<file path="src/rtl/primogen_pkg.sv">
// Shared types for the primogen collector: result width, FSM states, count type.
package primogen_pkg;

    localparam int PRIMO_WIDTH = 16;

    typedef logic [31:0] count_t;

    typedef enum logic [2:0] {
        IDLE,
        ISSUE,
        WAIT_LOW,
        WAIT_HIGH,
        HALT
    } collector_state_t;

endpackage

</file>
<file path="src/rtl/primogen_collector_if.sv">
// Downstream valid/ready result stream of the primogen collector.
interface primogen_collector_if
    import primogen_pkg::*;
#(
    parameter int WIDTH = PRIMO_WIDTH
);
    logic [WIDTH-1:0] out_data;
    logic             out_valid;
    logic             out_ready;

    modport master (output out_data, output out_valid, input out_ready);
    modport slave  (input out_data, input out_valid, output out_ready);
endinterface

</file>
<file path="src/rtl/primo_fifo.sv">
// Synchronous FIFO with wrap-bit pointers; head is zero while empty.
// The caller must not push into a full FIFO unless it pops in the same cycle.
module primo_fifo #(
    parameter int WIDTH = 16,
    parameter int DEPTH = 4
) (
    input  logic                     clk,
    input  logic                     rst,
    input  logic                     push,
    input  logic [WIDTH-1:0]         push_data,
    input  logic                     pop,
    output logic [WIDTH-1:0]         head,
    output logic                     empty,
    output logic                     full,
    output logic [$clog2(DEPTH):0]   count
);
    localparam int AW = $clog2(DEPTH);

    logic [WIDTH-1:0] mem_q [DEPTH];
    logic [AW:0]      wr_ptr_q, wr_ptr_d;
    logic [AW:0]      rd_ptr_q, rd_ptr_d;
    logic             do_pop;

    always_comb begin
        empty    = (wr_ptr_q == rd_ptr_q);
        full     = (wr_ptr_q[AW] != rd_ptr_q[AW]) &&
                   (wr_ptr_q[AW-1:0] == rd_ptr_q[AW-1:0]);
        do_pop   = pop && !empty;
        wr_ptr_d = wr_ptr_q + {{AW{1'b0}}, push};
        rd_ptr_d = rd_ptr_q + {{AW{1'b0}}, do_pop};
        count    = wr_ptr_q - rd_ptr_q;
        head     = empty ? '0 : mem_q[rd_ptr_q[AW-1:0]];
    end

    always_ff @(posedge clk) begin
        if (rst) begin
            wr_ptr_q <= '0;
            rd_ptr_q <= '0;
        end else begin
            wr_ptr_q <= wr_ptr_d;
            rd_ptr_q <= rd_ptr_d;
        end
    end

    always_ff @(posedge clk) begin
        if (push) begin
            mem_q[wr_ptr_q[AW-1:0]] <= push_data;
        end
    end

endmodule

</file>
<file path="src/rtl/primogen_collector.sv">
// Hardware initiator for primogen: requests primes, buffers them, streams them out.
// Optional PRIMOGEN_COLLECTOR_ORDER_CHECK_EN adds a sticky non-increasing result flag.
module primogen_collector
    import primogen_pkg::*;
#(
    parameter int          WIDTH     = PRIMO_WIDTH,
    parameter int          DEPTH     = 4,
    parameter logic [31:0] MAX_COUNT = 32'hFFFF_FFFF
) (
    input  logic                   clk,
    input  logic                   rst,
    input  logic                   enable,
    output logic                   gen_go,
    input  logic                   gen_ready,
    input  logic                   gen_error,
    input  logic [WIDTH-1:0]       gen_res,
    primogen_collector_if.master   out_if,
    output count_t                 res_count,
    output logic                   overflow,
    output logic                   done,
    output logic                   busy
`ifdef PRIMOGEN_COLLECTOR_ORDER_CHECK_EN
    ,
    output logic                   order_error
`endif
);
    localparam int AW = $clog2(DEPTH);

    collector_state_t state_q, state_d;
    count_t           res_count_q, res_count_d;
    logic             overflow_q, overflow_d;
    logic             done_q, done_d;
    logic             push, pop, slot_ok;
    logic             fifo_empty, fifo_full;
    logic [AW:0]      fifo_count;
    logic [WIDTH-1:0] fifo_head;
`ifdef PRIMOGEN_COLLECTOR_ORDER_CHECK_EN
    logic             order_error_q, order_error_d;
    logic [WIDTH-1:0] last_q, last_d;
`endif

    primo_fifo #(
        .WIDTH (WIDTH),
        .DEPTH (DEPTH)
    ) u_fifo (
        .clk       (clk),
        .rst       (rst),
        .push      (push),
        .push_data (gen_res),
        .pop       (pop),
        .head      (fifo_head),
        .empty     (fifo_empty),
        .full      (fifo_full),
        .count     (fifo_count)
    );

    assign out_if.out_data  = fifo_head;
    assign out_if.out_valid = !fifo_empty;
    assign pop              = !fifo_empty && out_if.out_ready;
    // A same-cycle pop frees the slot the upcoming result will use.
    assign slot_ok          = (fifo_count < (AW+1)'(DEPTH)) || pop;

    always_comb begin
        state_d     = state_q;
        res_count_d = res_count_q;
        overflow_d  = overflow_q;
        done_d      = done_q;
        push        = 1'b0;
        gen_go      = 1'b0;
        busy        = 1'b0;
        unique case (state_q)
            IDLE: begin
                if (enable && !done_q && gen_ready && slot_ok) begin
                    state_d = ISSUE;
                end
            end
            ISSUE: begin
                gen_go  = 1'b1;
                busy    = 1'b1;
                state_d = WAIT_LOW;
            end
            WAIT_LOW: begin
                busy = 1'b1;
                if (!gen_ready) begin
                    state_d = WAIT_HIGH;
                end
            end
            WAIT_HIGH: begin
                busy = 1'b1;
                if (gen_ready && gen_error) begin
                    overflow_d = 1'b1;
                    done_d     = 1'b1;
                    state_d    = HALT;
                end else if (gen_ready) begin
                    push        = !fifo_full || pop;
                    res_count_d = res_count_q + 32'd1;
                    done_d      = (res_count_d == MAX_COUNT);
                    state_d     = done_d ? HALT : IDLE;
                end
            end
            HALT: state_d = HALT;
            default: state_d = IDLE;
        endcase
    end

`ifdef PRIMOGEN_COLLECTOR_ORDER_CHECK_EN
    always_comb begin
        order_error_d = order_error_q;
        last_d        = last_q;
        if (push) begin
            last_d = gen_res;
            if (res_count_q != '0 && gen_res <= last_q) begin
                order_error_d = 1'b1;
            end
        end
    end

    always_ff @(posedge clk) begin
        if (rst) begin
            order_error_q <= 1'b0;
            last_q        <= '0;
        end else begin
            order_error_q <= order_error_d;
            last_q        <= last_d;
        end
    end

    assign order_error = order_error_q;
`endif

    always_ff @(posedge clk) begin
        if (rst) begin
            state_q     <= IDLE;
            res_count_q <= '0;
            overflow_q  <= 1'b0;
            done_q      <= 1'b0;
        end else begin
            state_q     <= state_d;
            res_count_q <= res_count_d;
            overflow_q  <= overflow_d;
            done_q      <= done_d;
        end
    end

    assign res_count = res_count_q;
    assign overflow  = overflow_q;
    assign done      = done_q;

endmodule

</file>
<file path="src/flat_wrapper.sv">
// flat-port wrapper written by rule: the top's interface ports become plain ports
module primogen_collector_flat import primogen_pkg::*;
#(
    parameter int          WIDTH     = PRIMO_WIDTH,
    parameter int          DEPTH     = 4,
    parameter logic [31:0] MAX_COUNT = 32'hFFFF_FFFF
)
  (clk, rst, enable, gen_go, gen_ready, gen_error, gen_res, res_count, overflow, done, busy, out_if_out_data, out_if_out_valid, out_if_out_ready);
  primogen_collector_if #(.WIDTH(WIDTH)) out_if_i ();
  input  logic clk;
  input  logic rst;
  input  logic enable;
  output logic gen_go;
  input  logic gen_ready;
  input  logic gen_error;
  input  logic [WIDTH-1:0] gen_res;
  output count_t res_count;
  output logic overflow;
  output logic done;
  output logic busy;
  output wire logic [$bits(out_if_i.out_data)-1:0] out_if_out_data;
  output wire logic [$bits(out_if_i.out_valid)-1:0] out_if_out_valid;
  input wire logic [$bits(out_if_i.out_ready)-1:0] out_if_out_ready;
  assign out_if_out_data = out_if_i.out_data;
  assign out_if_out_valid = out_if_i.out_valid;
  assign out_if_i.out_ready = out_if_out_ready;
  primogen_collector #(.WIDTH(WIDTH), .DEPTH(DEPTH), .MAX_COUNT(MAX_COUNT)) u_core (.clk(clk), .rst(rst), .enable(enable), .gen_go(gen_go), .gen_ready(gen_ready), .gen_error(gen_error), .gen_res(gen_res), .out_if(out_if_i), .res_count(res_count), .overflow(overflow), .done(done), .busy(busy));
endmodule
</file>
<file path="config.mk">
export PLATFORM = asap7
export DESIGN_NAME = primogen_collector_flat
export DESIGN_NICKNAME = d
export VERILOG_FILES = /design/src/rtl/primogen_pkg.sv /design/src/rtl/primogen_collector_if.sv /design/src/rtl/primo_fifo.sv /design/src/rtl/primogen_collector.sv /design/src/flat_wrapper.sv
export SDC_FILE = /design/constraint.sdc
export NUM_CORES = 1
export LEC_CHECK = 0
export CAP_MARGIN = 25
export CORE_MARGIN = 1.2
export CORE_UTILIZATION = 45
export CORNER = BC
export CTS_BUF_LIST = BUFx16f_ASAP7_75t_R
export DETAILED_ROUTE_END_ITERATION = 12
export DONT_BUFFER_PORTS = 1
export PLACE_DENSITY = 0.71
export SYNTH_ARGS = -nofsm -noshare
export SYNTH_HDL_FRONTEND = slang
export SYNTH_SLANG_ARGS = --single-unit
export TNS_END_PERCENT = 100
</file>
<file path="constraint.sdc">
# times in ps, capacitances in fF
create_clock -name clk -period 520 [get_ports clk]
set_clock_uncertainty 20 [all_clocks]
set_input_delay 78 -clock clk [delete_from_list [all_inputs] [get_ports clk]]
set_output_delay 78 -clock clk [all_outputs]
set_load 3 [all_outputs]
</file>
<file path="asap7_excerpts/config.mk">
# From asap7/config.mk (excerpt)
# The design's config.mk overrides what is set with ?=.
export DONT_USE_CELLS          = *x1p*_ASAP7* *xp*_ASAP7*
export DONT_USE_CELLS          += SDF* ICG*
export MIN_ROUTING_LAYER       ?= M2
export MIN_CLK_ROUTING_LAYER   ?= M4
export MAX_ROUTING_LAYER       ?= M7
</file>
<file path="asap7_excerpts/tech.lef">
# From asap7/lef/asap7_tech_1x_201209.lef (excerpt)
LAYER M2
  TYPE ROUTING ;
  DIRECTION HORIZONTAL ;
  WIDTH 0.018 ;
  PITCH 0.045 0.036 ;
END M2
LAYER M3
  TYPE ROUTING ;
  DIRECTION VERTICAL ;
  PITCH 0.036 ;
  WIDTH 0.018 ;
END M3
LAYER M4
  TYPE ROUTING ;
  DIRECTION HORIZONTAL ;
  PITCH 0.048 ;
  WIDTH 0.024 ;
END M4
LAYER M5
  TYPE ROUTING ;
  DIRECTION VERTICAL ;
  PITCH 0.048 ;
  WIDTH 0.024 ;
END M5
LAYER M6
  TYPE ROUTING ;
  DIRECTION HORIZONTAL ;
  PITCH 0.064 ;
  WIDTH 0.032 ;
END M6
LAYER M7
  TYPE ROUTING ;
  DIRECTION VERTICAL ;
  PITCH 0.064 ;
  WIDTH 0.032 ;
  TYPE ROUTING ;
  DIRECTION VERTICAL ;
END M7
# From asap7/lef/asap7sc7p5t_28_R_1x_220121a.lef (excerpt)
SITE asap7sc7p5t
  CLASS CORE ;
  SIZE 0.054 BY 0.270 ;
END asap7sc7p5t
</file>
<file path="asap7_excerpts/setRC.tcl">
# From asap7/setRC.tcl (excerpt)
# Resistance in kohm and capacitance in fF, per um of wire. Final timing uses extracted values instead.
set_layer_rc -layer M2 -resistance 4.62311E-02 -capacitance 1.84542E-01
set_layer_rc -layer M3 -resistance 3.63251E-02 -capacitance 1.53955E-01
set_layer_rc -layer M4 -resistance 2.03083E-02 -capacitance 1.89434E-01
set_layer_rc -layer M5 -resistance 1.93005E-02 -capacitance 1.71593E-01
set_layer_rc -layer M6 -resistance 1.18619E-02 -capacitance 1.76146E-01
set_layer_rc -layer M7 -resistance 1.25311E-02 -capacitance 1.47030E-01
set_wire_rc -signal -resistance 3.23151E-02 -capacitance 1.73323E-01
set_wire_rc -clock -resistance 5.13971E-02 -capacitance 1.44549E-01
</file>
<file path="asap7_excerpts/cells.lib">
/* Excerpt of the cell library that the flow read, with its values unchanged. It holds, for a
   selection of cell families, the type with the most instances after synthesis (run 1). It also
   covers part of the worst setup path after layout (run 1). Delay tables are given for some arcs of
   that path. Of an arc's conditions, only those that set its delay on the path are kept. Units and
   nominal conditions, the same in each file, are given once. Other cells, attributes and tables are
   omitted. */
/* asap7/lib/NLDM/asap7sc7p5t_AO_RVT_FF_nldm_211120.lib.gz */
library (asap7sc7p5t_AO_RVT_FF_nldm_211120) {
  delay_model : table_lookup;
  capacitive_load_unit (1,ff);
  leakage_power_unit : "1pW";
  time_unit : "1ps";
  voltage_unit : "1V";
  nom_temperature : 0;
  nom_voltage : 0.77;
  operating_conditions (PVT_0P77V_0C) {
    process : 1;
    temperature : 0;
    voltage : 0.77;
  }
  lu_table_template (delay_template_7x7_x1) {
    variable_1 : input_net_transition;
    variable_2 : total_output_net_capacitance;
  }
  cell (AOI21x1_ASAP7_75t_R) {
    area : 0.11664;
    pin (Y) {
      direction : output;
      function : "(!A1 * !B) + (!A2 * !B)";
      timing () {
        related_pin : "A1";
        timing_sense : negative_unate;
        timing_type : combinational;
        cell_rise (delay_template_7x7_x1) {
          index_1 ("5, 10, 20, 40, 80, 160, 320");
          index_2 ("0.36, 0.72, 1.44, 2.88, 5.76, 11.52, 23.04");
          values ( \
            "5.96814, 7.00437, 8.97875, 12.7661, 20.1556, 34.7842, 63.9627", \
            "6.90835, 8.06032, 10.0689, 13.8955, 21.3279, 36.0135, 65.1987", \
            "8.19471, 9.52115, 11.8893, 16.1288, 23.6446, 38.3999, 67.5834", \
            "10.0914, 11.7436, 14.5985, 19.5889, 28.0893, 42.9824, 72.2318", \
            "12.8026, 14.9031, 18.5292, 24.7752, 35.0048, 51.9836, 82.2085", \
            "16.9301, 19.694, 24.4606, 32.3027, 45.0723, 65.3918, 100.019", \
            "23.0616, 26.7893, 33.0203, 43.1364, 59.5542, 85.3671, 126.967" \
          );
        }
      }
    }
    pin (A1) {
      direction : input;
      capacitance : 1.23979;
    }
    pin (A2) {
      direction : input;
      capacitance : 1.08977;
    }
    pin (B) {
      direction : input;
      capacitance : 1.24162;
    }
  }
}
/* asap7/lib/NLDM/asap7sc7p5t_INVBUF_RVT_FF_nldm_220122.lib.gz */
library (asap7sc7p5t_INVBUF_RVT_FF_nldm_211120) {
  cell (INVx1_ASAP7_75t_R) {
    area : 0.04374;
    leakage_power () {
      value : 32.6162;
    }
    pin (Y) {
      direction : output;
      function : "!A";
    }
    pin (A) {
      direction : input;
      capacitance : 0.683716;
    }
  }
}
/* asap7/lib/NLDM/asap7sc7p5t_SIMPLE_RVT_FF_nldm_211120.lib.gz */
library (asap7sc7p5t_SIMPLE_RVT_FF_nldm_250407) {
  lu_table_template (delay_template_7x7) {
    variable_1 : input_net_transition;
    variable_2 : total_output_net_capacitance;
  }
  cell (NAND2x1_ASAP7_75t_R) {
    area : 0.08748;
    cell_leakage_power : 73.0228;
    leakage_power () {
      value : 73.0228;
    }
    pin (Y) {
      direction : output;
      function : "(!A) + (!B)";
    }
    pin (A) {
      direction : input;
      capacitance : 1.07898;
    }
    pin (B) {
      direction : input;
      capacitance : 1.08055;
    }
  }
  cell (XNOR2x2_ASAP7_75t_R) {
    area : 0.16038;
    pin (Y) {
      direction : output;
      function : "(A * B) + (!A * !B)";
      timing () {
        related_pin : "B";
        timing_sense : negative_unate;
        timing_type : combinational;
        when : "!A";
        cell_fall (delay_template_7x7) {
          index_1 ("5, 10, 20, 40, 80, 160, 320");
          index_2 ("1.44, 2.88, 5.76, 11.52, 23.04, 46.08, 92.16");
          values ( \
            "24.56, 27.1547, 31.4057, 38.8004, 52.5193, 79.3931, 132.907", \
            "25.7601, 28.3497, 32.6001, 39.9901, 53.7281, 80.5736, 134.113", \
            "27.6704, 30.2613, 34.5213, 41.9206, 55.6373, 82.525, 136.033", \
            "30.3133, 32.8804, 37.1038, 44.4967, 58.2212, 85.0833, 138.608", \
            "34.0129, 36.5606, 40.8017, 48.1692, 61.8567, 88.7215, 142.259", \
            "38.8308, 41.4018, 45.6585, 53.0398, 66.7461, 93.5975, 147.034", \
            "44.7823, 47.3656, 51.6344, 59.0338, 72.7726, 99.6366, 153.142" \
          );
        }
      }
    }
    pin (A) {
      direction : input;
      capacitance : 1.08224;
    }
    pin (B) {
      direction : input;
      capacitance : 1.01434;
    }
  }
}
/* asap7/lib/NLDM/asap7sc7p5t_SEQ_RVT_FF_nldm_220123.lib */
library (asap7sc7p5t_SEQ_RVT_FF_nldm_220123) {
  cell (DFFHQNx1_ASAP7_75t_R) {
    area : 0.2916;
    leakage_power () {
      value : 150.698;
    }
    pin (QN) {
      direction : output;
      function : "IQN";
    }
    pin (CLK) {
      direction : input;
      capacitance : 0.52201;
    }
    pin (D) {
      direction : input;
      capacitance : 0.62135;
    }
    ff (IQN,IQNN) {
      clocked_on : "CLK";
      next_state : "!D";
    }
  }
}
</file>
After elaboration in Yosys (flattened, before gate mapping) --
Memories as Yosys holds them, arrays and structs flattened. A register that Yosys moved wholly into a read port is not among the register bits. Index checks and enable logic that the tools add are counted.
Storage, ports and cells: input bits 22, memories kept 1, output and inout port bits 53, memory bits (writable) 64, word-level logic and storage cells 60, bits in registers 43
Memories:
- u_core.u_fifo.mem_q | words 4, bits a word 16, read ports 1, clocked after Yosys merged registers in 1, wr ports 1, line primo_fifo.sv:19 | logic [WIDTH-1:0] mem_q [DEPTH];
Operators by class: magnitude comparators 1, add/sub/neg operators 4, bitwise operators 1, equal/unequal tests 11, multiplexer cells 17, reductions and logical operators 19
Operators with widths (number):
- adder 32 x 1 -> 32 bit (second input constant) | 1
- equality test 32 bit (second input constant) | 1
- two-way mux 16 bit | 1
- two-way mux 3 bit | 5
- case mux 3 bit (5 select lines) | 1
- two-way mux 1 bit | 9
- logical AND 1 bit | 7
- adder 3 x 1 -> 3 bit | 2
- equality test 3 x 2 -> 1 bit (second input constant) | 2
- AND reduction 3 bit | 2
- AND reduction 2 bit | 2
- equality test 3 x 1 -> 1 bit (second input constant) | 1
- equality test 3 bit | 1
- equality test 3 bit (second input constant) | 1
- zero test 1 bit | 3
- zero test 3 bit | 1
- < comparator 3 bit (second input constant) | 1
- != test 3 x 2 -> 1 bit (second input constant) | 1
- OR reduction 3 bit | 1
- subtractor 3 bit | 1
- equality test 2 bit | 1
- logical OR 1 bit | 2
- two-way mux 2 bit | 1
- != test 2 x 1 -> 1 bit (second input constant) | 1
- other kinds (4) | 4

Logic depth before layout (Yosys ltp) --
Gate-level depths: netlist (run 1).
depth in word-level cells 9, gate-level depth with buffers 10, depth with buffers taken out 7

Cells and area by module --
From an unflattened synthesis (run 1), not the netlist that was laid out.
Unflattened totals: cells, all modules 644, area total of the unflattened synthesis 80.380 um^2
Modules (own cells, without submodules):
- primo_fifo | area each 47.516 um^2, sequential area each 20.412 um^2, cells each 375, times used 1
- primogen_collector | area each 32.863 um^2, sequential area each 10.789 um^2, cells each 269, times used 1

Worst setup path before layout (run 1) --
No wires, ideal clock.
kind input to register, start point input port gen_ready, end point memory u_core.u_fifo.mem_q[1][15], required time 484.9 ps, buffers on the path 3, arrival 262.2 ps, cell stages on the path 10, setup time 15.1 ps, slack 222.7 ps, path through INVx1 -> OR5x1 -> BUFx2 -> AOI21x1 -> BUFx3 -> AND2x4 -> NAND2x1 -> BUFx2 -> NAND2x1 -> OA21x2
Between the ends: cells in the longest elaborated chain, start to end 5, elaborated cells on any way between the ends 6, classes of those cells mux: 5; reduce/logical: 1
Ends and longest elaborated chain:
- start, declared | line flat_wrapper.sv:14 | input logic gen_ready;
- two-way mux 1 bit or logical AND 1 bit (tied branches) | line primogen_collector.sv:94, primogen_collector.sv:90
- two-way mux 1 bit * | line primogen_collector.sv:90 | if (gen_ready && gen_error) begin
- two-way mux 1 bit * | line primogen_collector.sv:71 | unique case (state_q)
- two-way mux 1 bit * | line primo_fifo.sv:46 | if (push) begin
- two-way mux 1 bit (implied by the code) * | line primo_fifo.sv:47 | mem_q[wr_ptr_q[AW-1:0]] <= push_data;
- end, declared | line primo_fifo.sv:19
Mark *: on every way between the ends. The rest lies on a longest branch, timed or not.

Final worst setup path (run 1) --
start point register u_core.u_fifo.wr_ptr_q[0], end point memory u_core.u_fifo.mem_q[1][11]
Between the ends: cells in the longest elaborated chain, start to end 9, elaborated cells on any way between the ends 12, classes of those cells eq/ne: 2; mux: 5; reduce/logical: 5
Ends and longest elaborated chain:
- start, declared | line primo_fifo.sv:20 | logic [AW:0] wr_ptr_q, wr_ptr_d;
- start signal, assigned | line primo_fifo.sv:40 | wr_ptr_q <= wr_ptr_d;
- equality test 3 bit or equality test 2 bit (tied branches) | line primo_fifo.sv:25, primo_fifo.sv:27
- zero test 1 bit or logical AND 1 bit (tied branches) | line primogen_collector.sv:59, primo_fifo.sv:26
- logical AND 1 bit or zero test 1 bit (tied branches) | line primogen_collector.sv:59, primogen_collector.sv:95
- logical OR 1 bit | line primogen_collector.sv:95 | push = !fifo_full || pop;
- two-way mux 1 bit | line primogen_collector.sv:94 | end else if (gen_ready) begin
- two-way mux 1 bit | line primogen_collector.sv:90
- two-way mux 1 bit | line primogen_collector.sv:71
- two-way mux 1 bit | line primo_fifo.sv:46
- two-way mux 1 bit (implied by the code) | line primo_fifo.sv:47
Parallel ways exist; a longest one is shown, timed or not.

Use of the excerpt's cells after synthesis (run 1) --
Instances and area:
- DFFHQNx1 | number 107, total area 31.201 um^2
- NAND2x1 | number 82, total area 7.173 um^2
- INVx1 | number 77, total area 3.368 um^2
- XNOR2x2 | number 21, total area 3.368 um^2
- AOI21x1 | number 6, total area 0.700 um^2
- types not in the excerpt (27) | number 341, total area 33.330 um^2
- all cells | number 634, total area 79.140 um^2

Cell delays on the worst setup path of the routed design (run 1) --
Loads are pin plus wire capacitance. Wire resistance can move a delay away from a plain table lookup.
Launch: kind register to register, launch clock arrival 38.0 ps
Arc by arc:
- DFFHQNx1 | arc CLK -> QN, edges rise -> rise, wire delay to the input 0.0 ps, input transition 10.4 ps, load capacitance 18.16 fF, arc delay 83.5 ps
- XNOR2x2 | arc B -> Y, edges rise -> fall, wire delay to the input 3.7 ps, input transition 121.1 ps, load capacitance 0.61 fF, arc delay 35.0 ps
- AND2x2 | arc B -> Y, edges fall -> fall, wire delay to the input 0.0 ps, input transition 8.6 ps, load capacitance 2.52 fF, arc delay 16.7 ps
- AOI21x1 | arc A1 -> Y, edges fall -> rise, wire delay to the input 0.2 ps, input transition 10.0 ps, load capacitance 17.03 fF, arc delay 47.8 ps
- AND2x4 | arc B -> Y, edges rise -> rise, wire delay to the input 3.7 ps, input transition 109.1 ps, load capacitance 15.59 fF, arc delay 36.5 ps
- NAND2x1 | arc B -> Y, edges rise -> fall, wire delay to the input 2.3 ps, input transition 31.0 ps, load capacitance 17.12 fF, arc delay 44.4 ps
- BUFx3 | arc A -> Y, edges fall -> fall, wire delay to the input 5.0 ps, input transition 87.0 ps, load capacitance 15.32 fF, arc delay 40.3 ps
- NAND2x1 | arc B -> Y, edges fall -> rise, wire delay to the input 3.5 ps, input transition 33.9 ps, load capacitance 0.78 fF, arc delay 12.6 ps
- OA21x2 | arc B -> Y, edges rise -> rise, wire delay to the input 0.1 ps, input transition 13.7 ps, load capacitance 0.67 fF, arc delay 16.4 ps
End of the path: arrival 389.9 ps, required time 530.2 ps, slack 140.4 ps

==> results of run 1 <==
==> layer usage <==
metal / vias to the layer above / part of all wire
M4: 53 / 0.11
M2: 2931 / 0.40
M6: 0 / 0
M7: - / 0
M5: 0 / 0.041
M3: 330 / 0.45
M1: 2100 / -
==> registers in the layout, indices dropped and copies added, names as in the netlist <==
register                flops
u_core.done                 1
u_core.overflow             1
u_core.res_count           32
u_core.state_q              3
u_core.u_fifo.mem_q        64
u_core.u_fifo.rd_ptr_q      3
u_core.u_fifo.wr_ptr_q      3
==> critical path: cells and delay by family (launching register included) <==
family                    cells  cell delay, ps
buffers and inverters         1              40
AOI/OAI and AO/OA             2              64
DFF                           1              84
xor gates and xnor gates      1              35
and+or+nand+nor               4             110
==> per-stage QoR <==
step	hold WS [ps]	utilization	setup WS (ps)	cells	total power [mW]
2_1_floorplan	22.71	-	222.7	634	0.3617
5_1_grt	13.02	0.4852	130.8	705	0.6804
3_3_place_gp	23.94	0.4619	156.0	689	0.3632
3_5_place_dp	24.56	0.4619	145.0	689	0.3635
6_report	13.71	0.4852	140.4	705	0.6675
4_1_cts	13.11	0.4852	149.9	705	0.6705
==> power groups by stage <==
stage	Clock (mW)	Sequential (mW)	Combinational (mW)
after floorplan	0	0.335	0.0266
after global placement	0	0.336	0.0275
after detailed placement	0	0.336	0.0277
after CTS	0.316	0.326	0.0279
after global routing	0.325	0.326	0.0291
final	0.314	0.326	0.0277
==> cells in the mapped netlist (2+ instances only) <==
master and number:
OR4x1_ASAP7_75t_R 19, OR2x2_ASAP7_75t_R 9, OR4x2_ASAP7_75t_R 3, OAI21x1_ASAP7_75t_R 8, AND5x1_ASAP7_75t_R 4, NOR3x1_ASAP7_75t_R 2, INVx1_ASAP7_75t_R 77, BUFx3_ASAP7_75t_R 4
BUFx2_ASAP7_75t_R 39, AO21x1_ASAP7_75t_R 40, OR5x1_ASAP7_75t_R 6, OA211x2_ASAP7_75t_R 44, OR3x4_ASAP7_75t_R 2, AND2x2_ASAP7_75t_R 18, DFFHQNx1_ASAP7_75t_R 107, AOI21x1_ASAP7_75t_R 6
AND4x1_ASAP7_75t_R 22, AND3x1_ASAP7_75t_R 30, NAND2x1_ASAP7_75t_R 82, XOR2x2_ASAP7_75t_R 2, NOR2x1_ASAP7_75t_R 10, XNOR2x2_ASAP7_75t_R 21, OR3x1_ASAP7_75t_R 14, OA21x2_ASAP7_75t_R 57
==> how the worst max path moves through the flow <==
stage | start | to | slack, ps
after floorplan | gen_ready | u_core.u_fifo.mem_q[1][15] | 223
after global placement | u_core.u_fifo.wr_ptr_q[0] | u_core.u_fifo.mem_q[1][12] | 156
after detailed placement | u_core.u_fifo.wr_ptr_q[0] | u_core.u_fifo.mem_q[1][11] | 145
after CTS | u_core.u_fifo.wr_ptr_q[0] | u_core.u_fifo.mem_q[1][11] | 150
after global routing | u_core.u_fifo.wr_ptr_q[0] | u_core.u_fifo.mem_q[1][11] | 131
final | u_core.u_fifo.wr_ptr_q[0] | u_core.u_fifo.mem_q[1][11] | 140
==> cell usage in the layout, fill, tap and decap left out, types with 8 or more instances in the layout <==
master | Yosys | final
NAND2x1_ASAP7_75t_R | 82 | 82
OA21x2_ASAP7_75t_R | 57 | 57
OR3x1_ASAP7_75t_R | 14 | 14
NOR2x1_ASAP7_75t_R | 10 | 10
DFFHQNx1_ASAP7_75t_R | 107 | 106
XNOR2x2_ASAP7_75t_R | 21 | 21
AND2x2_ASAP7_75t_R | 18 | 18
OR2x2_ASAP7_75t_R | 9 | 9
AND4x1_ASAP7_75t_R | 22 | 22
INVx1_ASAP7_75t_R | 77 | 77
OAI21x1_ASAP7_75t_R | 8 | 8
OA211x2_ASAP7_75t_R | 44 | 44
BUFx16f_ASAP7_75t_R | 0 | 10
AO21x1_ASAP7_75t_R | 40 | 40
OR4x1_ASAP7_75t_R | 19 | 19
AND3x1_ASAP7_75t_R | 30 | 30
==> layout make-up <==
cell class | instances | share of cell area
clock buffers | 10 | 0.03871
clock inverters | 6 | 0.009326
inverters | 77 | 0.04065
multi-input cells | 406 | 0.4976
flip-flops and latches | 107 | 0.3767
well taps | 96 | 0.03378
repair buffers | 3 | 0.003167
==> cell families (layout without fill, tap and decap cells) <==
logic type	Yosys count	count (layout)	synth area share
AO/OA/AOI/OAI	158	158	0.2084
XOR/XNOR	23	23	0.04661
adder cells (fa/ha/maj)	1	1	0.001658
buffers and inverters	121	96	0.08475
flip-flops	107	107	0.3943
AND/OR/NAND/NOR	224	224	0.2644
==> results, run 1 <==
- The number of warnings issued by yosys is 1.
- Global routing finished with a remaining overflow of 0.
- The classification of the worst-slack hold path is in2reg.
- The number of hold-slack violations in the final timing report came to 0.
- The TritonCTS clock tree is done.
- The first routing iteration left between 100 and 150 violations.
- The die footprint is 245.3 sq um.
- The critical path goes through XNOR2x2, AND2x2, AOI21x1, AND2x4, NAND2x1, BUFx3, NAND2x1, OA21x2.
- The initial utilization of the core area, before any placement, comes to 0.4635.
- In this design, the stage delay of the slowest critical-path cell is 84 ps.
- The share of synthesized area in the top cell type comes to 0.3943.
- The root buffer cell chosen for the clock tree is BUFx16f_ASAP7_75t_R.
- The combinational share of power is 0.042.
- The end of the worst hold path is u_core.u_fifo.wr_ptr_q[0].
- Counting flops with an async set or reset pin after synthesis yields a share of 0.
- The average instance area after synthesis is around 0.12 sq um.
- The endpoint identified for the worst register-to-register timing path is u_core.u_fifo.mem_q[1][11].
- Input and output buffers added on the ports amount to 0.
- In this run the critical register-to-register path is launched from u_core.u_fifo.wr_ptr_q[0].
- Entering global routing, the biggest net connects 68 pins.
- The arrival time at the worst endpoint is between 300 and 400 ps.
- The number of gates resized after CTS was 0.
- Along the worst hold path, the cell count comes to 1.
- After detailed routing, the number of remaining DRC violations is 0.
- In this run the core area contains 48 standard-cell rows.
- With fillers left out, the area of the finished cells amounts to a little over 80 sq um.
- In the routed layout, each cell is associated on average with a via count of roughly 7.7.
- The number of flip-flops and latches in the synthesized netlist is 107.
- The startpoint-to-endpoint class of the critical path is reg2reg.
- The launch instance of the worst min-delay path is rst.
- The cell internal power dissipation is approximately 0.52 mW.
- The amount of wire on M4 after detailed routing is between 150 and 200 microns.
- The post-route M2 wirelength is between 600 and 700 microns.
- The post-route antenna net violation count is 0.
- Max-cap violations in this run came to 0.
- Clock tree synthesis inserted a total of 9 buffers.
- The number of nets at the end of the flow is around 630.
- DFFHQNx1_ASAP7_75t_R takes more of the synthesized area than any other cell.
- The clock tree synthesis step divided the H-tree into 3 levels.
- The slew at the pin closest to its max-slew limit is approximately 200 ps.
- For this run, global-route usage on M3 was measured as 0.1436.
- Compared with the post-synthesis result, the final layout area differs by 4.698%.
- 0 antenna diodes ended up in the layout.
- CTS saw about 110 sinks.
- In this run, distinct cell masters in the synthesized netlist total 32.
- The slowest stage of the critical path belongs to the cell DFFHQNx1_ASAP7_75t_R.
- For flop-to-flop paths, the worst setup slack is around 140 ps.
- The area after detailed placement is between 70 and 80 sq um.
- Of the total power, the clock network draws 0.470.
- The part of the total power dissipated in sequential elements is 0.488.
- The headroom to the max-slew limit is 0.3852.
- Summing all flip-flop and latch instances after layout gives approximately 31 sq um.
- The worst setup path is captured at a flop.
- The floorplan step set the die width to roughly 16 microns.
- Counting along the longest clock path gives a buffer depth of 2.
- The run finished with clean final reports.
- Of the total power, the share spent switching nets is 0.2213.
- The sum of negative setup slack is 0 ps.
- The cell depth of the worst flop-to-flop path is 8.
- The biggest fanout along the worst timing path is 21.
- Setup violations remaining at the end of the flow were counted as 0.
- The total via count in the routed design is 5414.
- The proportion of synthesized chip area in sequential cells is 0.3943.
- The chip height is about 16 microns.
- At the later pin of the worst-skew pair, clock insertion delay measures 40 ps.
- The highest attainable clock frequency is roughly 2.6 GHz.
- After detailed routing, the average wire length per cell comes to ~2.2 microns.
- The clock period minus final worst setup slack is between 300 and 400 ps.
- The sum of M3 wire segment lengths after detailed routing is roughly 710 microns.
- The element type at the critical path start is a flop.
- The multi-input logic area is 41.23 sq um.
- Setup repair after global routing left no endpoint under its margin.
- The cell area after synthesis is just under 80 sq um.
- The global-route total usage across every layer is 0.07732.
- Buffers added to address setup during post-CTS repair amount to 0.
- Synthesis handed over a netlist of ~630 instances.
- The clock slew at the register clock pins of the worst setup and hold paths is roughly 10 ps.
- The share of cells above drive strength 1 is 0.2972.
- The global-route track usage on M4 is 0.03048.
- For this run, global-route usage on M2 was measured as 0.1804.
- In this run the power density over the cells is just over 8000 mW/mm^2.
- The number of max-slew violations in the final report came to 0.
- The half-perimeter wire length after detailed placement is about 1100 microns.
- The via count of the first global-routing pass is 4772.
- The number of nets handed over by synthesis was between 600 and 700.
- In this run the most used layer during global routing was M2.
- IR analysis of the VDD net gives a maximum drop of 2.511 mV.
- The area of the placeable core is approximately 170 sq um.
- At the end of routability-driven placement, the weighted congestion stood at ~0.57.
- Summed over all cells, the static leakage comes to 58.05 nW.
- The final cycle utilization of the critical path is 0.7301.
- Yosys attributes the largest share of cell area to DFFHQNx1_ASAP7_75t_R (39%), NAND2x1_ASAP7_75t_R (9.1%), OA21x2_ASAP7_75t_R (7.4%).
- In this run, post-CTS hold repair placed 0 buffers.
- Summed over all nets, the switching power comes to approximately 0.15 mW.
- Fill cells in the final layout number around 840.
- For the worst setup path, the data required time is roughly 530 ps.
- The most used flip-flop cell after synthesis is DFFHQNx1_ASAP7_75t_R.
- The first detailed-routing pass took 3 iterations.
- The routed design has roughly 1600 microns of wire.
- The most numerous cell type found on the critical path is NAND2x1_ASAP7_75t_R.
- The first-pass GRT wire length is ~2500 microns.
- For this design the top-level I/O count stands at 75.
Power figures use the tool's default switching activity.
==> run 2: changes to the inputs <==
- PLACE_DENSITY: 0.71 -> 0.73
- clock period: 520 -> 328 ps (I/O delays scaled with it)
==> results, run 2 (same netlist as run 1, synthesis figures left out) <==
- The number of nets at the end of the flow is 655 (was 626).
- The clock latency on the worst-skew pair is 39 ps (was 40 ps).
- The number of max-slew violations in the final report was 0 (unchanged).
- The TritonCTS clock tree is done (unchanged).
- The classification of the worst-slack hold path is in2reg (unchanged).
- The slew at the pin closest to its max-slew limit came to 152.3 ps (was 196.7 ps).
- The multi-input logic area is 41.23 sq um (unchanged).
- The smallest clock period supported by the final layout is computed as ~300 ps.
- The final weighted congestion in routability-driven placement is 0.5584 (was 0.5676).
- The highest ir drop seen on vdd is 3.831 mV (was 2.511 mV).
- The number of remaining DRC errors is 0 (unchanged).
- The die footprint came to 245.3 sq um (unchanged).
- The final cycle utilization of the critical path is 0.9128.
- The number of inserted filler cells in the final layout came to 834 (was 842).
- The net load switching power is 0.2302 mW (was 0.1477 mW).
- The startpoint-to-endpoint class of the critical path is reg2out (was reg2reg).
- The average wire length per cell after detail routing was 2.282 microns (was 2.233 microns).
- The cell with the largest stage delay on the worst path is OA211x2_ASAP7_75t_R (was DFFHQNx1_ASAP7_75t_R).
- The worst-case clock buffer depth is 2 (unchanged).
- The number of buffers inserted during clock tree synthesis is 9 (unchanged).
- The clock tree root driver cell was BUFx16f_ASAP7_75t_R (unchanged).
- The uppermost layer routed is M5 (unchanged).
- The number of standard cells in the final layout excluding fillers came to 734 (was 705).
- The most common cell after layout, fill and taps aside is DFFHQNx1_ASAP7_75t_R (unchanged).
- The total power consumption of the routed design was 1.056 mW (was 0.6675 mW).
- Commonest cells after routing, fill and taps aside: DFFHQNx1_ASAP7_75t_R (106), NAND2x1_ASAP7_75t_R (82), INVx1_ASAP7_75t_R (79), OA21x2_ASAP7_75t_R (57), OA211x2_ASAP7_75t_R (44) (was DFFHQNx1_ASAP7_75t_R (106), NAND2x1_ASAP7_75t_R (82), INVx1_ASAP7_75t_R (77), OA21x2_ASAP7_75t_R (57), OA211x2_ASAP7_75t_R (44)).
- The combinational share of power is 0.050 (was 0.042).
- The initial core utilization is 0.4635 (unchanged).
- The total buffers and inverters traversed by the critical path is 2 (was 1).
- The data required time at the worst endpoint was 259 ps (was 530 ps).
- The number of hold-slack violations in the final timing report is 0 (unchanged).
- The amount of wire on M4 after detailed routing is 191 microns (was 167 microns).
- The post-route M2 wirelength came to 627 microns (was 635 microns).
- The sum of M3 wire segment lengths after detailed routing is 786 microns (was 705 microns).
- The headroom to the max-slew limit came to 0.5239 (was 0.3852).
- The power density over the cells is 12420 mW/mm^2 (was 8056 mW/mm^2).
- The switching fraction of total power was 0.2180 (was 0.2213).
- Status: complete, no violations (unchanged).
- The leakage power figure is 60.14 nW (was 58.05 nW).
- The total number of H-tree levels was 3 (unchanged).
- The detail-routed via count per cell was 7.695 (was 7.679).
- The number of diodes came to 0 (unchanged).
- The area of the placeable core is 170.8 sq um (unchanged).
- The number of search-and-repair iterations in the first detailed-routing pass is 5 (was 3).
- The category of the worst setup path capture point is an output pin (was flop).
- The half-perimeter wire length after detailed placement was 1122 microns (was 1093 microns).
- The number of failing setup endpoints in the final timing report is 0 (unchanged).
- The number of top-level design ports is 75 (unchanged).
- The global-route total usage across every layer is 0.08281 (was 0.07732).
- The count of max-cap constraint violations was 0 (unchanged).
- The quantity of I/O buffers inserted on ports is 0 (unchanged).
- The clock slew at the register clock pins of the worst setup and hold paths came to 11 ps (was 10 ps).
- The cell internal power dissipation came to 0.8256 mW (was 0.5197 mW).
- The clock share of power is 0.460 (was 0.470).
- The longest individual stage delay on the worst path is 50 ps (was 84 ps).
- The maximum number of pins on one net before global-route repair is 68 (unchanged).
- The total overflow reported by the global router is 0 (unchanged).
- The die boundary width is 15.66 microns (unchanged).
- The post-route antenna net violation count is 0 (unchanged).
- The number of placed instances, taps included was 698 (was 689).
- The number of sinks handled by clock tree synthesis is 107 (unchanged).
- The via count of the first global-routing pass is 5077 (was 4772).
- The part of the total power dissipated in sequential elements is 0.490 (was 0.488).
- Cell chain of the critical path: BUFx3, INVx1, OA211x2, OA21x2 (was XNOR2x2, AND2x2, AOI21x1, AND2x4, NAND2x1, BUFx3, NAND2x1, OA21x2).
- The element type at the critical path start is a flop (unchanged).
- The first-iteration detailed-routing DRC count was 165 (was 135).
- The post-synthesis to final-layout area growth is 7.462% (was 4.698%).
- The cell family contributing the most delay on the critical path is buffers and inverters (was simple AND/OR/NAND/NOR gates).
- The arrival time at the worst endpoint was 230 ps (was 390 ps).
- Unrepaired setup endpoints after global routing: no (unchanged).
- The area occupied by registers is 31.22 sq um (unchanged).
- The flip-flop count of the largest register after layout is 64 (unchanged).
- The total via count in the routed design is 5648 (was 5414).
- The share of cells above drive strength 1 is 0.3260 (was 0.2972).
- The biggest fanout along the worst timing path came to 19 (was 21).
- The chip height is 15.66 microns (unchanged).
- The first-pass GRT wire length is 2603 microns (was 2451 microns).
- The sum of negative setup slack is 0 ps (unchanged).
- The quantity of gates resized following cts came to 0 (unchanged).
- The aggregate routed wire length is 1675 microns (was 1574 microns).
- The placement row count is 48 (unchanged).
- Derived from the worst setup path, the maximum achievable clock frequency is about 3.3 GHz.
==> run 2: worst paths after layout <==
kind | startpoint | to | slack, ps | cells after the start
max | u_core.u_fifo.rd_ptr_q[0] | out_if_out_data[13] | 29 | 4
min | gen_res[14] | u_core.u_fifo.mem_q[3][14] | 0.6 | 2
max reg2reg | u_core.res_count[2] | u_core.done | 35 | 7
min reg2reg | u_core.state_q[2] | u_core.state_q[1] | 23 | 1
==> run 2: per-layer routing <==
layer / up-vias / track usage
M7: - / 0
M6: 0 / 0
M5: 0 / 0.02739
M4: 56 / 0.03048
M3: 390 / 0.1591
M2: 3044 / 0.1872
M1: 2158 / -
==> run 2: what timing repair did <==
item | CTS | global route
hold endpoints to repair | 37 | 1
hold buffers | 19 | 1
setup buffers | 0 | 0
==> run 2: power by group through the flow <==
stage,sequential [mW],clock [mW],combinational [mW]
floorplan,0.531,0,0.0422
global placement,0.532,0,0.0440
detailed placement,0.532,0,0.0449
CTS,0.518,0.489,0.0522
global route,0.517,0.504,0.0548
finish,0.517,0.486,0.0526
==> run 2: final cells by class <==
class | instances | area share
tap | 96 | 0.03292
timing repair buffer | 32 | 0.03017
clock inverter | 6 | 0.007715
inverter | 77 | 0.03960
multi-input combinational | 406 | 0.4848
clock buffer | 10 | 0.03772
sequential | 107 | 0.3670
==> run 2: through the flow <==
stage / setup slack (ps) / utilization / hold slack, ps / instance area [sq um]
2_1_floorplan: 43.20 / - / 22.71 / 79.14
4_1_cts: 33.45 / 0.4976 / 0.07984 / 84.97
6_report: 28.61 / 0.4980 / 0.5541 / 85.05
3_3_place_gp: 40.27 / 0.4669 / 23.77 / 79.72
3_5_place_dp: 36.61 / 0.4669 / 24.34 / 79.72
5_1_grt: 23.78 / 0.4980 / 0.3004 / 85.05
==> run 3: changes to the inputs <==
- BUFFER_PORTS_ARGS: default -> -buffer_cell BUFx2_ASAP7_75t_R
- DONT_BUFFER_PORTS: 1 -> default
- PLACE_DENSITY: 0.73 -> 0.77
==> results, run 3 (same netlist as run 1, synthesis figures left out) <==
- Status: finished with violations (was complete, no violations).
- The total via count in the routed design was 5853 (was 5648).
- The via count of the first global-routing pass is 5327 (was 5077).
- Commonest cells after routing, fill and taps aside: DFFHQNx1_ASAP7_75t_R (106), NAND2x1_ASAP7_75t_R (82), INVx1_ASAP7_75t_R (77), BUFx2_ASAP7_75t_R (75), OA21x2_ASAP7_75t_R (57) (was DFFHQNx1_ASAP7_75t_R (106), NAND2x1_ASAP7_75t_R (82), INVx1_ASAP7_75t_R (79), OA21x2_ASAP7_75t_R (57), OA211x2_ASAP7_75t_R (44)).
- The leakage power figure came to 63.58 nW (was 60.14 nW).
- The number of sinks handled by clock tree synthesis is 107 (unchanged).
- The first-iteration detailed-routing DRC count is 142 (was 165).
- The number of search-and-repair iterations in the first detailed-routing pass is 4 (was 5).
- The clock slew at the register clock pins of the worst setup and hold paths is 14 ps (was 11 ps).
- The detail-routed via count per cell came to 7.428 (was 7.695).
- The data required time at the worst endpoint is 259 ps (about the same).
- The element type at the critical path start is a flop (unchanged).
- The aggregate routed wire length is 1633 microns (was 1675 microns).
- The startpoint-to-endpoint class of the critical path is reg2out (unchanged).
- The first-pass GRT wire length is 2596 microns (was 2603 microns).
- The biggest fanout along the worst timing path is 67 (was 19).
- The highest attainable clock frequency is 2.879 GHz (was 3.340 GHz).
- The cell with the largest stage delay on the worst path is DFFHQNx2_ASAP7_75t_R (was OA211x2_ASAP7_75t_R).
- The final worst-path setup slack is -19.35 ps (was 28.61 ps).
- The number of buffers inserted during clock tree synthesis was 9 (unchanged).
- The slew at the pin closest to its max-slew limit is 243.3 ps (was 152.3 ps).
- The slack of the worst reg-to-reg path is 33 ps (was 35 ps).
- The cell family contributing the most delay on the critical path is buffers and inverters (unchanged).
- The total overflow reported by the global router is 0 (unchanged).
- The sum of negative setup slack is -137.3 ps (was 0 ps).
- The chip height is 15.66 microns (unchanged).
- The headroom to the max-slew limit came to 0.2398 (was 0.5239).
- The arrival time at the worst endpoint is 278 ps (was 230 ps).
- The post-route M2 wirelength is 598 microns (was 627 microns).
- The final cycle utilization of the critical path is 1.059 (was 0.9128).
- The half-perimeter wire length after detailed placement is 1125 microns (was 1122 microns).
- The share of cells above drive strength 1 is 0.3815 (was 0.3260).
- The total buffers and inverters traversed by the critical path is 2 (unchanged).
- The category of the worst setup path capture point is an output pin (unchanged).
- The smallest hold slack came to 7.244 ps (was 0.5541 ps).
- The TritonCTS clock tree was done (unchanged).
- The die boundary width is 15.66 microns (unchanged).
- The flip-flop count of the largest register after layout is 64 (unchanged).
- The amount of wire on M4 after detailed routing is 162 microns (was 191 microns).
- The number of failing setup endpoints in the final timing report is 10 (was 0).
- The number of remaining DRC errors was 0 (unchanged).
- The power density over the cells is 11950 mW/mm^2 (was 12420 mW/mm^2).
- The clock period minus final worst setup slack came to 347.3 ps (was 299.4 ps).
- The highest ir drop seen on vdd is 4.479 mV (was 3.831 mV).
- The number of hold-slack violations in the final timing report is 0 (unchanged).
- The number of diodes is 0 (unchanged).
- The maximum number of pins on one net before global-route repair is 68 (unchanged).
- The number of top-level design ports is 75 (unchanged).
- The number of max-slew violations in the final report came to 0 (unchanged).
- The count of max-cap constraint violations came to 0 (unchanged).
- The total number of H-tree levels is 3 (unchanged).
- The pre-CTS worst setup slack was 31.87 ps (was 36.61 ps).
- The final reports fail on negative setup slack.
- The longest individual stage delay on the worst path was 43 ps (was 50 ps).
- The number of inserted filler cells in the final layout is 810 (was 834).
- The sum of M3 wire segment lengths after detailed routing is 811 microns (was 786 microns).
- The clock latency on the worst-skew pair is 39 ps (about the same).
- The global-route total usage across every layer is 0.08078 (was 0.08281).
- The most common cell after layout, fill and taps aside is DFFHQNx1_ASAP7_75t_R (unchanged).
- The quantity of gates resized following cts was 0 (unchanged).
- The classification of the worst-slack hold path is in2reg (unchanged).
- The post-route antenna net violation count is 0 (unchanged).
- The post-layout utilization of the core is 0.5250 (was 0.4980).
- The area of the placeable core was 170.8 sq um (unchanged).
- The worst-case clock buffer depth came to 2 (unchanged).
- The placement row count came to 48 (unchanged).
- Unrepaired setup endpoints after global routing: no (unchanged).
- The total setup buffers inserted after CTS is 0 (unchanged).
- The average wire length per cell after detail routing is 2.072 microns (was 2.282 microns).
- The die footprint is 245.3 sq um (unchanged).
- The number of nets at the end of the flow was 709 (was 655).
- The clock tree root driver cell is BUFx16f_ASAP7_75t_R (unchanged).
- The final weighted congestion in routability-driven placement came to 0.5643 (was 0.5584).
- The post-synthesis to final-layout area growth is 13.28% (was 7.462%).
- Cell chain of the critical path: BUFx3, NAND2x1, OA211x2, OA21x2, BUFx2 (was BUFx3, INVx1, OA211x2, OA21x2).
- The quantity of I/O buffers inserted on ports is 74 (was 0).
- The initial core utilization is 0.4635 (unchanged).
run 3: routing by layer:
layer	global-route usage	part of all wire	vias to the layer above
M7	0	0	-
M6	0	0	0
M5	0.02338	0.037	0
M4	0.02551	0.099	76
M3	0.1653	0.50	397
M2	0.1776	0.37	3114
M1	-	-	2266
run 3: final cells by class:
type / count / area [sq um] / area share
repair buffers: 86 / 6.488 / 0.07237
flip-flops and latches: 107 / 31.22 / 0.3482
well taps: 96 / 2.799 / 0.03122
clock buffers: 9 / 2.887 / 0.03220
inverters: 77 / 3.368 / 0.03757
clock inverters: 7 / 1.662 / 0.01854
multi-input cells: 406 / 41.23 / 0.4599
run 3: stage by stage:
step                cells  cell area [sq um]  power, mW
floorplan             634              79.14     0.5735
global placement      771              85.03     0.5886
detailed placement    771              85.03     0.5896
CTS                   788              89.65      1.073
global route          788              89.65      1.089
finish                788              89.65      1.071
run 3: final timing paths:
path	startpoint	endpoint	cells after the start
worst min-delay path	gen_res[3]	u_core.u_fifo.mem_q[0][3]	2
worst min register to register	u_core.state_q[2]	u_core.state_q[1]	1
worst max register to register	u_core.res_count[2]	u_core.done	7
worst max-delay path	u_core.u_fifo.rd_ptr_q[1]	out_if_out_data[5]	5
run 3: power breakdown:
group          internal [mW]  switching [mW]
Sequential             0.508         0.00860
Combinational         0.0336          0.0244
Clock                  0.270           0.227
Total                  0.812           0.260
run 3: timing repair:
action	CTS	global route
endpoints found under the hold margin	1	0
endpoints found under the setup margin	0	0
hold buffers	1	0
run 3: worst reg2reg max path, delay by kind of cell, from the launching register on:
kind / cells / stage delay (ps)
and+or+nand+nor: 5 / 189
AOI/OAI and AO/OA: 2 / 31
DFF: 1 / 47
